## config.mk

```make
export PLATFORM = asap7
export DESIGN_NAME = cordic_vectoring_iter
export DESIGN_NICKNAME = d
export VERILOG_FILES = /design/src/rtl/cordic_vectoring_iter.sv
export SDC_FILE = /design/constraint.sdc
export NUM_CORES = 1
export LEC_CHECK = 0
export ABC_CLOCK_PERIOD_IN_PS = 515
export BUFFER_PORTS_ARGS = -buffer_cell BUFx2_ASAP7_75t_R
export CAP_MARGIN = 20
export CORE_ASPECT_RATIO = 1.4
export CORE_MARGIN = 1.2
export CORE_UTILIZATION = 45
export CORNER = BC
export DETAILED_ROUTE_END_ITERATION = 8
export PLACE_DENSITY = 0.63
export REMOVE_ABC_BUFFERS = 1
export SLEW_MARGIN = 20
export SYNTH_ARGS = -nofsm -noshare
export SYNTH_HDL_FRONTEND = slang
export SYNTH_SLANG_ARGS = --single-unit
```

## constraint.sdc

```tcl
# times in ps, capacitances in fF
create_clock -name clock -period 515 [get_ports clock]
set_input_delay 77.25 -clock clock [delete_from_list [all_inputs] [get_ports clock]]
set_output_delay 77.25 -clock clock [all_outputs]
set_load 2 [all_outputs]
```

## src/rtl/cordic_vectoring_iter.sv

```systemverilog
// Iterative vectoring-mode CORDIC: rotates an I/Q sample onto +x one micro-rotation
// per clock and returns the gain-scaled magnitude and the phase angle.
module cordic_vectoring_iter #(
    parameter int XY_WIDTH   = 16,
    parameter int Z_WIDTH    = 16,
    parameter int ITERATIONS = 12
) (
    input  logic                       clock,
    input  logic                       reset,
    input  logic                       in_valid,
    output logic                       in_ready,
    input  logic signed [XY_WIDTH-1:0] xin,
    input  logic signed [XY_WIDTH-1:0] yin,
    output logic                       out_valid,
    input  logic                       out_ready,
    output logic [XY_WIDTH+1:0]        mag,
    output logic [Z_WIDTH-1:0]         phase
);
    localparam int W = XY_WIDTH + 2;

    typedef enum logic [1:0] {IDLE, RUN, DONE} state_t;

    state_t              state_q, state_d;
    logic [3:0]          i_q, i_d;
    logic signed [W-1:0] x_q, x_d, y_q, y_d;
    logic signed [W-1:0] xe, ye, xs, ys;
    logic [Z_WIDTH-1:0]  z_q, z_d, phase_q, phase_d, atan_c;
    logic [W-1:0]        mag_q, mag_d;

    function automatic logic [Z_WIDTH-1:0] atan_lut(input logic [3:0] k);
        int unsigned v;
        case (k)
            4'd0:    v = 8192;
            4'd1:    v = 4836;
            4'd2:    v = 2555;
            4'd3:    v = 1297;
            4'd4:    v = 651;
            4'd5:    v = 326;
            4'd6:    v = 163;
            4'd7:    v = 81;
            4'd8:    v = 41;
            4'd9:    v = 20;
            4'd10:   v = 10;
            4'd11:   v = 5;
            default: v = 0;
        endcase
        return Z_WIDTH'(v);
    endfunction

    // Two guard bits let -2^(XY_WIDTH-1) negate and the gain-K growth fit without wrap.
    assign xe     = {{2{xin[XY_WIDTH-1]}}, xin};
    assign ye     = {{2{yin[XY_WIDTH-1]}}, yin};
    assign xs     = x_q >>> i_q;
    assign ys     = y_q >>> i_q;
    assign atan_c = atan_lut(i_q);

    always_comb begin
        state_d = state_q;
        i_d     = i_q;
        x_d     = x_q;
        y_d     = y_q;
        z_d     = z_q;
        mag_d   = mag_q;
        phase_d = phase_q;
        case (state_q)
            IDLE: begin
                if (in_valid) begin
                    if (xe[W-1]) begin
                        x_d = -xe;
                        y_d = -ye;
                        z_d = {1'b1, {(Z_WIDTH-1){1'b0}}};
                    end else begin
                        x_d = xe;
                        y_d = ye;
                        z_d = '0;
                    end
                    i_d     = '0;
                    state_d = RUN;
                end
            end
            RUN: begin
                if (!y_q[W-1]) begin
                    x_d = x_q + ys;
                    y_d = y_q - xs;
                    z_d = z_q + atan_c;
                end else begin
                    x_d = x_q - ys;
                    y_d = y_q + xs;
                    z_d = z_q - atan_c;
                end
                if (i_q == 4'(ITERATIONS - 1)) begin
                    mag_d   = $unsigned(x_d);
                    phase_d = z_d;
                    state_d = DONE;
                end else begin
                    i_d = i_q + 4'd1;
                end
            end
            DONE: begin
                if (out_ready) state_d = IDLE;
            end
            default: state_d = IDLE;
        endcase
    end

    always_ff @(posedge clock or posedge reset) begin
        if (reset) begin
            state_q <= IDLE;
            i_q     <= '0;
            x_q     <= '0;
            y_q     <= '0;
            z_q     <= '0;
            mag_q   <= '0;
            phase_q <= '0;
        end else begin
            state_q <= state_d;
            i_q     <= i_d;
            x_q     <= x_d;
            y_q     <= y_d;
            z_q     <= z_d;
            mag_q   <= mag_d;
            phase_q <= phase_d;
        end
    end

    assign in_ready  = (state_q == IDLE);
    assign out_valid = (state_q == DONE);
    assign mag       = mag_q;
    assign phase     = phase_q;
endmodule
```

After elaboration in Yosys (flattened, before gate mapping) --
Memory sizes are Yosys's and may differ from the RTL's. Cells that the tools add are included. W data, S select, Z words.
Word-level totals: word-level logic and storage cells 51, memories 1, ROM bits 224, flip-flop bits (word level) 92, input bits 36
Memories:
- (no name shown) | words 16, width 14, rd ports 1, clocked after Yosys merged registers in 0, write ports 0, RTL line 32 | case (k)
Operators by class: reductions and logical operators 6, $add $sub $neg 9, equal/unequal tests 7, shifts and indexed selects 2, muxes and demuxes 19
Operators with widths (count):
- $mux W18 | 6
- $pmux W18 S2 | 2
- $mux W16 | 3
- $add A18 B18 Y18 | 2
- $neg A16 Y18 | 2
- $sshr A18 B4 Y18 | 2
- $sub A18 B18 Y18 | 2
- $pmux W16 S2 | 1
- $add A16 B16 Y16 | 1
- $sub A16 B16 Y16 | 1
- $mux W4 | 2
- $pmux W4 S2 | 1
- $mux W2 | 3
- $ne A2 B2 Y1 const B | 3
- $pmux W2 S3 | 1
- $reduce_and A3 Y1 | 2
- $add A4 B1 Y4 const B | 1
- $eq A4 B4 Y1 const B | 1
- $reduce_and A2 Y1 | 2
- $eq A2 B1 Y1 const B | 1
- $eq A2 B2 Y1 const B | 1
- $logic_not A2 Y1 | 1
- $ne A2 B1 Y1 const B | 1
- $reduce_bool A2 Y1 | 1

Longest topological paths before layout --
Gate-level depths: netlist of the first run.
depth in word-level cells 4, depth in mapped cells 23

Least setup slack after synthesis of the first run --
No wires, ideal clock.
path kind reg2reg, start point register i_q[3], end point register z_q[15], path slack -45.1 ps, required time 500.2 ps, arrival time 545.3 ps, path buffers 6, cell stages (with the launch flop) 24, setup time 14.8 ps, path through DFFASRHQNx1 BUFx2 BUFx2 BUFx2 BUFx2 BUFx2 BUFx2 OA21x2 NAND2x1 FAx1 INVx1 FAx1 MAJx2 MAJx2 MAJx2 AOI221x1 AO211x2 NAND2x1 MAJx2 MAJx2 OR4x1 OA21x2 XOR2x2 OA211x2
Between the ends: longest elaborated chain between the ends 4, elaborated cells on any way between the ends 5
Ends and longest elaborated chain:
- start, declared | RTL line 24 | logic [3:0] i_q, i_d;
- start signal, assigned | RTL line 117 | i_q <= i_d;
- $mem_v2 Z16 W14 (*)
- $add A16 B16 Y16 / $sub A16 B16 Y16 (equally long branches) | RTL line 85, 89
- $mux W16 (*) | RTL line 82 | if (!y_q[W-1]) begin
- $pmux W16 S2 (*) | RTL line 65 | case (state_q)
- end signal, assigned | RTL line 120 | z_q <= z_d;
- end, declared | RTL line 27 | logic [Z_WIDTH-1:0] z_q, z_d, phase_q, phase_d, atan_c;
Mark *: on every way between the ends. The rest lies on a longest branch, timed or not. A chain may end at the register's enable or synchronous reset.

Worst setup path after layout of the first run --
start point register i_q[0], end point register y_q[15]
Between the ends: longest elaborated chain between the ends 4, elaborated cells on any way between the ends 5
Ends and longest elaborated chain:
- $sshr A18 B4 Y18 (*) | RTL line 53 | assign xs = x_q >>> i_q;
- $sub A18 B18 Y18 / $add A18 B18 Y18 (equally long branches) | RTL line 84, 88
- $mux W18 (*) | RTL line 82
- $pmux W18 S2 (*) | RTL line 65
- end signal, assigned | RTL line 119 | y_q <= y_d;
- end, declared | RTL line 25 | logic signed [W-1:0] x_q, x_d, y_q, y_d;
Marked as above.

==> results of run 1 <==
-- through the flow --
step           cell area (um^2)  hold slack [ps]  TNS, ps  std cells
6_report                    200             39.0        0       1829
5_1_grt                     200             41.0   -0.951       1829
4_1_cts                     198             39.2        0       1819
3_5_place_dp                195             39.0        0       1803
3_3_place_gp                195             38.5        0       1803
2_1_floorplan               178             37.5   -16074       1484
-- logic make-up after synthesis --
group / synth area share
buffers and inverters: 0.0781
adder cells (fa/ha/maj): 0.0257
AO/OA/AOI/OAI: 0.348
XOR/XNOR: 0.106
AND/OR/NAND/NOR: 0.251
other: 0.000239
flip-flops: 0.191
-- worst max path at each step --
stage,from,end,slack (ps),depth (start not counted)
floorplan,i_q[0],x_q[16],-312,15
global placement,i_q[0],z_q[15],11,21
detailed placement,i_q[0],z_q[15],5,21
CTS,i_q[0],z_q[15],0.7,21
global route,i_q[0],x_q[16],-1,20
finish,i_q[0],y_q[15],9,19
-- routing by layer --
layer / vias to the layer above / part of all wire / global-route usage
M2: 8667 / 0.36 / 0.246
M6: 0 / 0 / 0
M1: 5628 / - / -
M5: 0 / 0.027 / 0.0252
M4: 88 / 0.082 / 0.0196
M7: - / 0 / 0
M3: 928 / 0.53 / 0.250
-- state kept, by name, indices dropped and copies added, names as in the netlist --
name,flops
state_q,2
z_q,16
i_q,4
phase,16
x_q,18
y_q,18
mag,18
-- what timing repair did --
item | in CTS | in global routing
setup buffers | 0 | 8
gates resized for setup | 0 | 17
setup endpoints to repair | 0 | 19
hold buffers | 0 | 0
-- critical path, stage by stage (launching register included) --
cell	delay, ps
DFFASRHQNx1	51
BUFx24	25
BUFx12f	19
BUFx6f	16
NAND2x1	14
OA211x2	30
OR3x1	24
AO221x1	26
AO21x1	25
OR3x1	26
BUFx3	20
OA21x2	19
XNOR2x2	24
XNOR2x2	32
AND4x1	15
OA211x2	26
OA21x2	22
OA21x2	21
OR4x1	25
OA211x2	26
-- synth_stat cells, drive strengths merged, types with 37 or more instances --
master     instances  share of area
AND3              60          0.029
NOR2              42          0.020
OR3               92          0.044
AO21             134          0.064
XNOR2             97          0.085
AND2              80          0.038
DFFASRHQN         92           0.19
OR2               42          0.020
OA21             101          0.056
NAND2            110          0.053
OA211             86          0.055
OAI21             37          0.024
INV              115          0.028
BUF              116          0.050
-- area by class of cell --
cell class / count / area (um^2)
tie: 92 / 4.02
clock inverter: 4 / 0.656
clock buffer: 12 / 2.16
fill: 2249 / 198
tap: 174 / 5.07
timing repair buffer: 155 / 14.0
multi-input combinational: 1185 / 134
sequential: 92 / 34.9
inverter: 115 / 5.12
==> results.cfg, run 1 <==
[run_status]
status = finished, final reports clean

[layout]
final_common_cell = AO21x1
diodes = 0
final_cell_mix = 130 x AO21x1, 111 x INVx1, 109 x NAND2x1, 101 x OA21x2, 97 x XNOR2x2
final_core_util = 0.502
nNetsFinal = 1691
drive_gt1_frac = 0.418
area_growth_pct = 9.34

[sta]
tightest_slew_ps = 181
hold_viol_final = 0
slew_headroom = 0.436
finalCritPeriodShare = 0.983
finalSetupViolCount = 0
max_freq_ghz = 1.97
setup_slack_ps = 8.52
slew_violations = 0
fin_crit_ps = 506
clock_skew_ps = 4.60

[logic_synthesis]
synth.ff_latch_count = 92
synth_area_um2 = 183
yosys.cell_types.count = 46
synthCells = 1509
avgSynthCellArea_um2 = 0.121
ys.flop_type = DFFASRHQNx1
yosysSeqAreaShare = 0.191
yosysWarnings = 1
async_flop_share = 1.00

[die]
fp.dieW_um = 19.4
rows = 87
die_area_um2 = 510
core_um2 = 398
start_util = 0.459
pin_count = 72
dieHeight_um = 26.2

[worst_setup_path]
crit_path_start_kind = register
reg2reg_to = y_q[15]
rr_worst_depth = 19
worstPathArrival_ps = 548
crit_fanout = 28
r2r_slack_ps = 9
critPathCaptureType = register
worst_ep_required_time_ps = 556
worstReg2RegStart = i_q[0]
setup.worst_path.class = register to register

[detailed_routing]
drc_errors = 0
drtIter0Drc = 446
via_per_inst = 8.37
wire_per_inst_um = 2.69
wl_m2_mm = 1.76
vias = 15300
ant_nets = 0
routed_wl_mm = 4.91
dr_wl_m4_um = 402
first_pass_iters = 4
m3_length_mm = 2.61

[grt]
groute.usage.overall = 0.112
grt_pass1_wl_mm = 7.36
gr-total-overflow = 0
grt_max_degree = 57
grt_pass1_vias = 13500

[clocking]
cts.clk_slew.worst_paths_ps = 17
numCtsBuffers = 9
cts_tree = built
cts.sinks = 92
htreeDepth = 3
cts_buffer_depth = 2
clk_latency_ps = 46
ctsRootBufferMaster = BUFx8

[placed_design]
gp_congestion = 0.669
port_buffers = 71
dp_hpwl_mm = 3.71
preCtsSetupSlack_ps = 4.64

[job]
cap_viol_max_count = 0

[hold_path]
worstHoldPathCells = 1
hold_start = z_q[1]
min_to = z_q[1]
holdCritPathClass = register to register
Power of run 1 is not shown: default switching activity piles up to over one toggle a cycle in this logic, so the estimate is an artifact.
==> inputs of run 2 (changes only) <==
Settings changed: ABC_CLOCK_PERIOD_IN_PS 515 to 600, PLACE_DENSITY 0.63 to 0.61.
Clock period 515 ps to 600 ps, I/O delays scaled along.
==> results.cfg, run 2 (synthesis gave the netlist of run 1 again) <==
[layout]
drive_gt1_frac = 0.391
nNetsFinal = 1636
final_core_util = 0.487
regArea_um2 = 34.9
final_cell_mix = 134 x AO21x1, 112 x INVx1, 110 x NAND2x1, 101 x OA21x2, 97 x XNOR2x2
postLayoutCellArea_um2 = 194
multi_input_area_um2 = 134
area_growth_pct = 6.13
fillers = 2240
final_common_cell = AO21x1
diodes = 0

[detailed_routing]
ant_nets = 0
routed_wl_mm = 4.76
wire_per_inst_um = 2.68
drc_errors = 0
vias = 14900
via_per_inst = 8.38
first_pass_iters = 4
drtIter0Drc = 439

[clocking]
cts-resized-gates = 0
clk_latency_ps = 45
cts.sinks = 92
cts_hold_buffers = 0
cts.clk_slew.worst_paths_ps = 15
numCtsBuffers = 9
postCtsSetupRepairBufs = 0
cts_buffer_depth = 2
cts_tree = built
htreeDepth = 3
ctsRootBufferMaster = BUFx8

[die]
die_area_um2 = 510
start_util = 0.459
core_um2 = 398
fp.dieW_um = 19.4
dieHeight_um = 26.2
rows = 87
pin_count = 72

[worst_setup_path]
worstPathArrival_ps = 575
critPathCaptureType = register
worstReg2RegStart = i_q[0]
crit_fanout = 53
rr_worst_depth = 17
setup.worst_path.class = register to register
r2r_slack_ps = 55
worst_ep_required_time_ps = 630
reg2reg_to = y_q[16]
crit_path_start_kind = register

[grt]
groute.usage.overall = 0.109
grt_pass1_vias = 13300
grt_max_degree = 61
grt_pass1_wl_mm = 7.19
gr-total-overflow = 0

[run_status]
status = finished, final reports clean

[hold_path]
hold_start = z_q[1]
worstHoldPathCells = 1
holdCritPathClass = register to register
min_to = z_q[1]

[placed_design]
dp_hpwl_mm = 3.59
placedInstanceArea_um2 = 191
gp_congestion = 0.641
port_buffers = 71

[job]
cap_viol_max_count = 0

[sta]
finalCritPeriodShare = 0.908
clock_skew_ps = 3.38
slew_violations = 0
rsz0062_at_grt = false
hold_viol_final = 0
tightest_slew_ps = 188
slew_headroom = 0.412
max_freq_ghz = 1.83
fin_crit_ps = 545
finalSetupViolCount = 0
==> run 2: how the worst max path moves through the flow <==
stage | start | endpoint | slack [ps] | cells after the start
2_1_floorplan | i_q[0] | x_q[16] | -227 | 15
3_3_place_gp | i_q[1] | x_q[17] | 72 | 18
3_5_place_dp | i_q[1] | x_q[17] | 64 | 18
4_1_cts | i_q[1] | x_q[17] | 63 | 18
5_1_grt | i_q[1] | x_q[17] | 41 | 18
6_report | i_q[0] | y_q[16] | 55 | 17
==> run 2: metrics by stage <==
step / setup slack [ps] / instances / TNS [ps] / hold WS, ps
2_1_floorplan: -227 / 1484 / -9236 / 37.5
3_3_place_gp: 71.6 / 1758 / 0 / 39.0
3_5_place_dp: 63.9 / 1758 / 0 / 39.3
4_1_cts: 62.6 / 1774 / 0 / 39.6
5_1_grt: 41.4 / 1774 / 0 / 40.9
6_report: 54.9 / 1774 / 0 / 39.5
==> run 2: area by class of cell <==
cell class | count | area share
Timing Repair Buffer | 100 | 0.0419
Tie cell | 92 | 0.0207
Multi-Input combinational cell | 1185 | 0.689
Sequential cell | 92 | 0.180
Clock buffer | 11 | 0.0105
Clock inverter | 5 | 0.00609
Tap cell | 174 | 0.0262
Inverter | 115 | 0.0262
==> run 2: critical path, stage by stage (launching register included) <==
cell and delay [ps]:
DFFASRHQNx1 49, BUFx6f 32, BUFx6f 36, NAND2x1 14, OA211x2 29, OR3x1 25, AO221x1 37, AO21x1 27
OR3x1 39, OR4x1 42, OR4x1 35, AND2x2 20, XOR2x2 24, AND5x1 20, AO21x1 15, OR4x1 29
AO21x1 18, AOI22x1 11
==> run 2: metal layers <==
| layer | wire, um | global-route usage | vias up |
|---|---|---|---|
| M5 | 92 | 0.0211 | 3 |
| M1 | - | - | 5518 |
| M2 | 1770 | 0.241 | 8513 |
| M6 | 4 | 0 | 0 |
| M7 | 0 | 0 | - |
| M4 | 327 | 0.0141 | 68 |
| M3 | 2570 | 0.247 | 767 |
Power of run 2 is left out for the same reason.
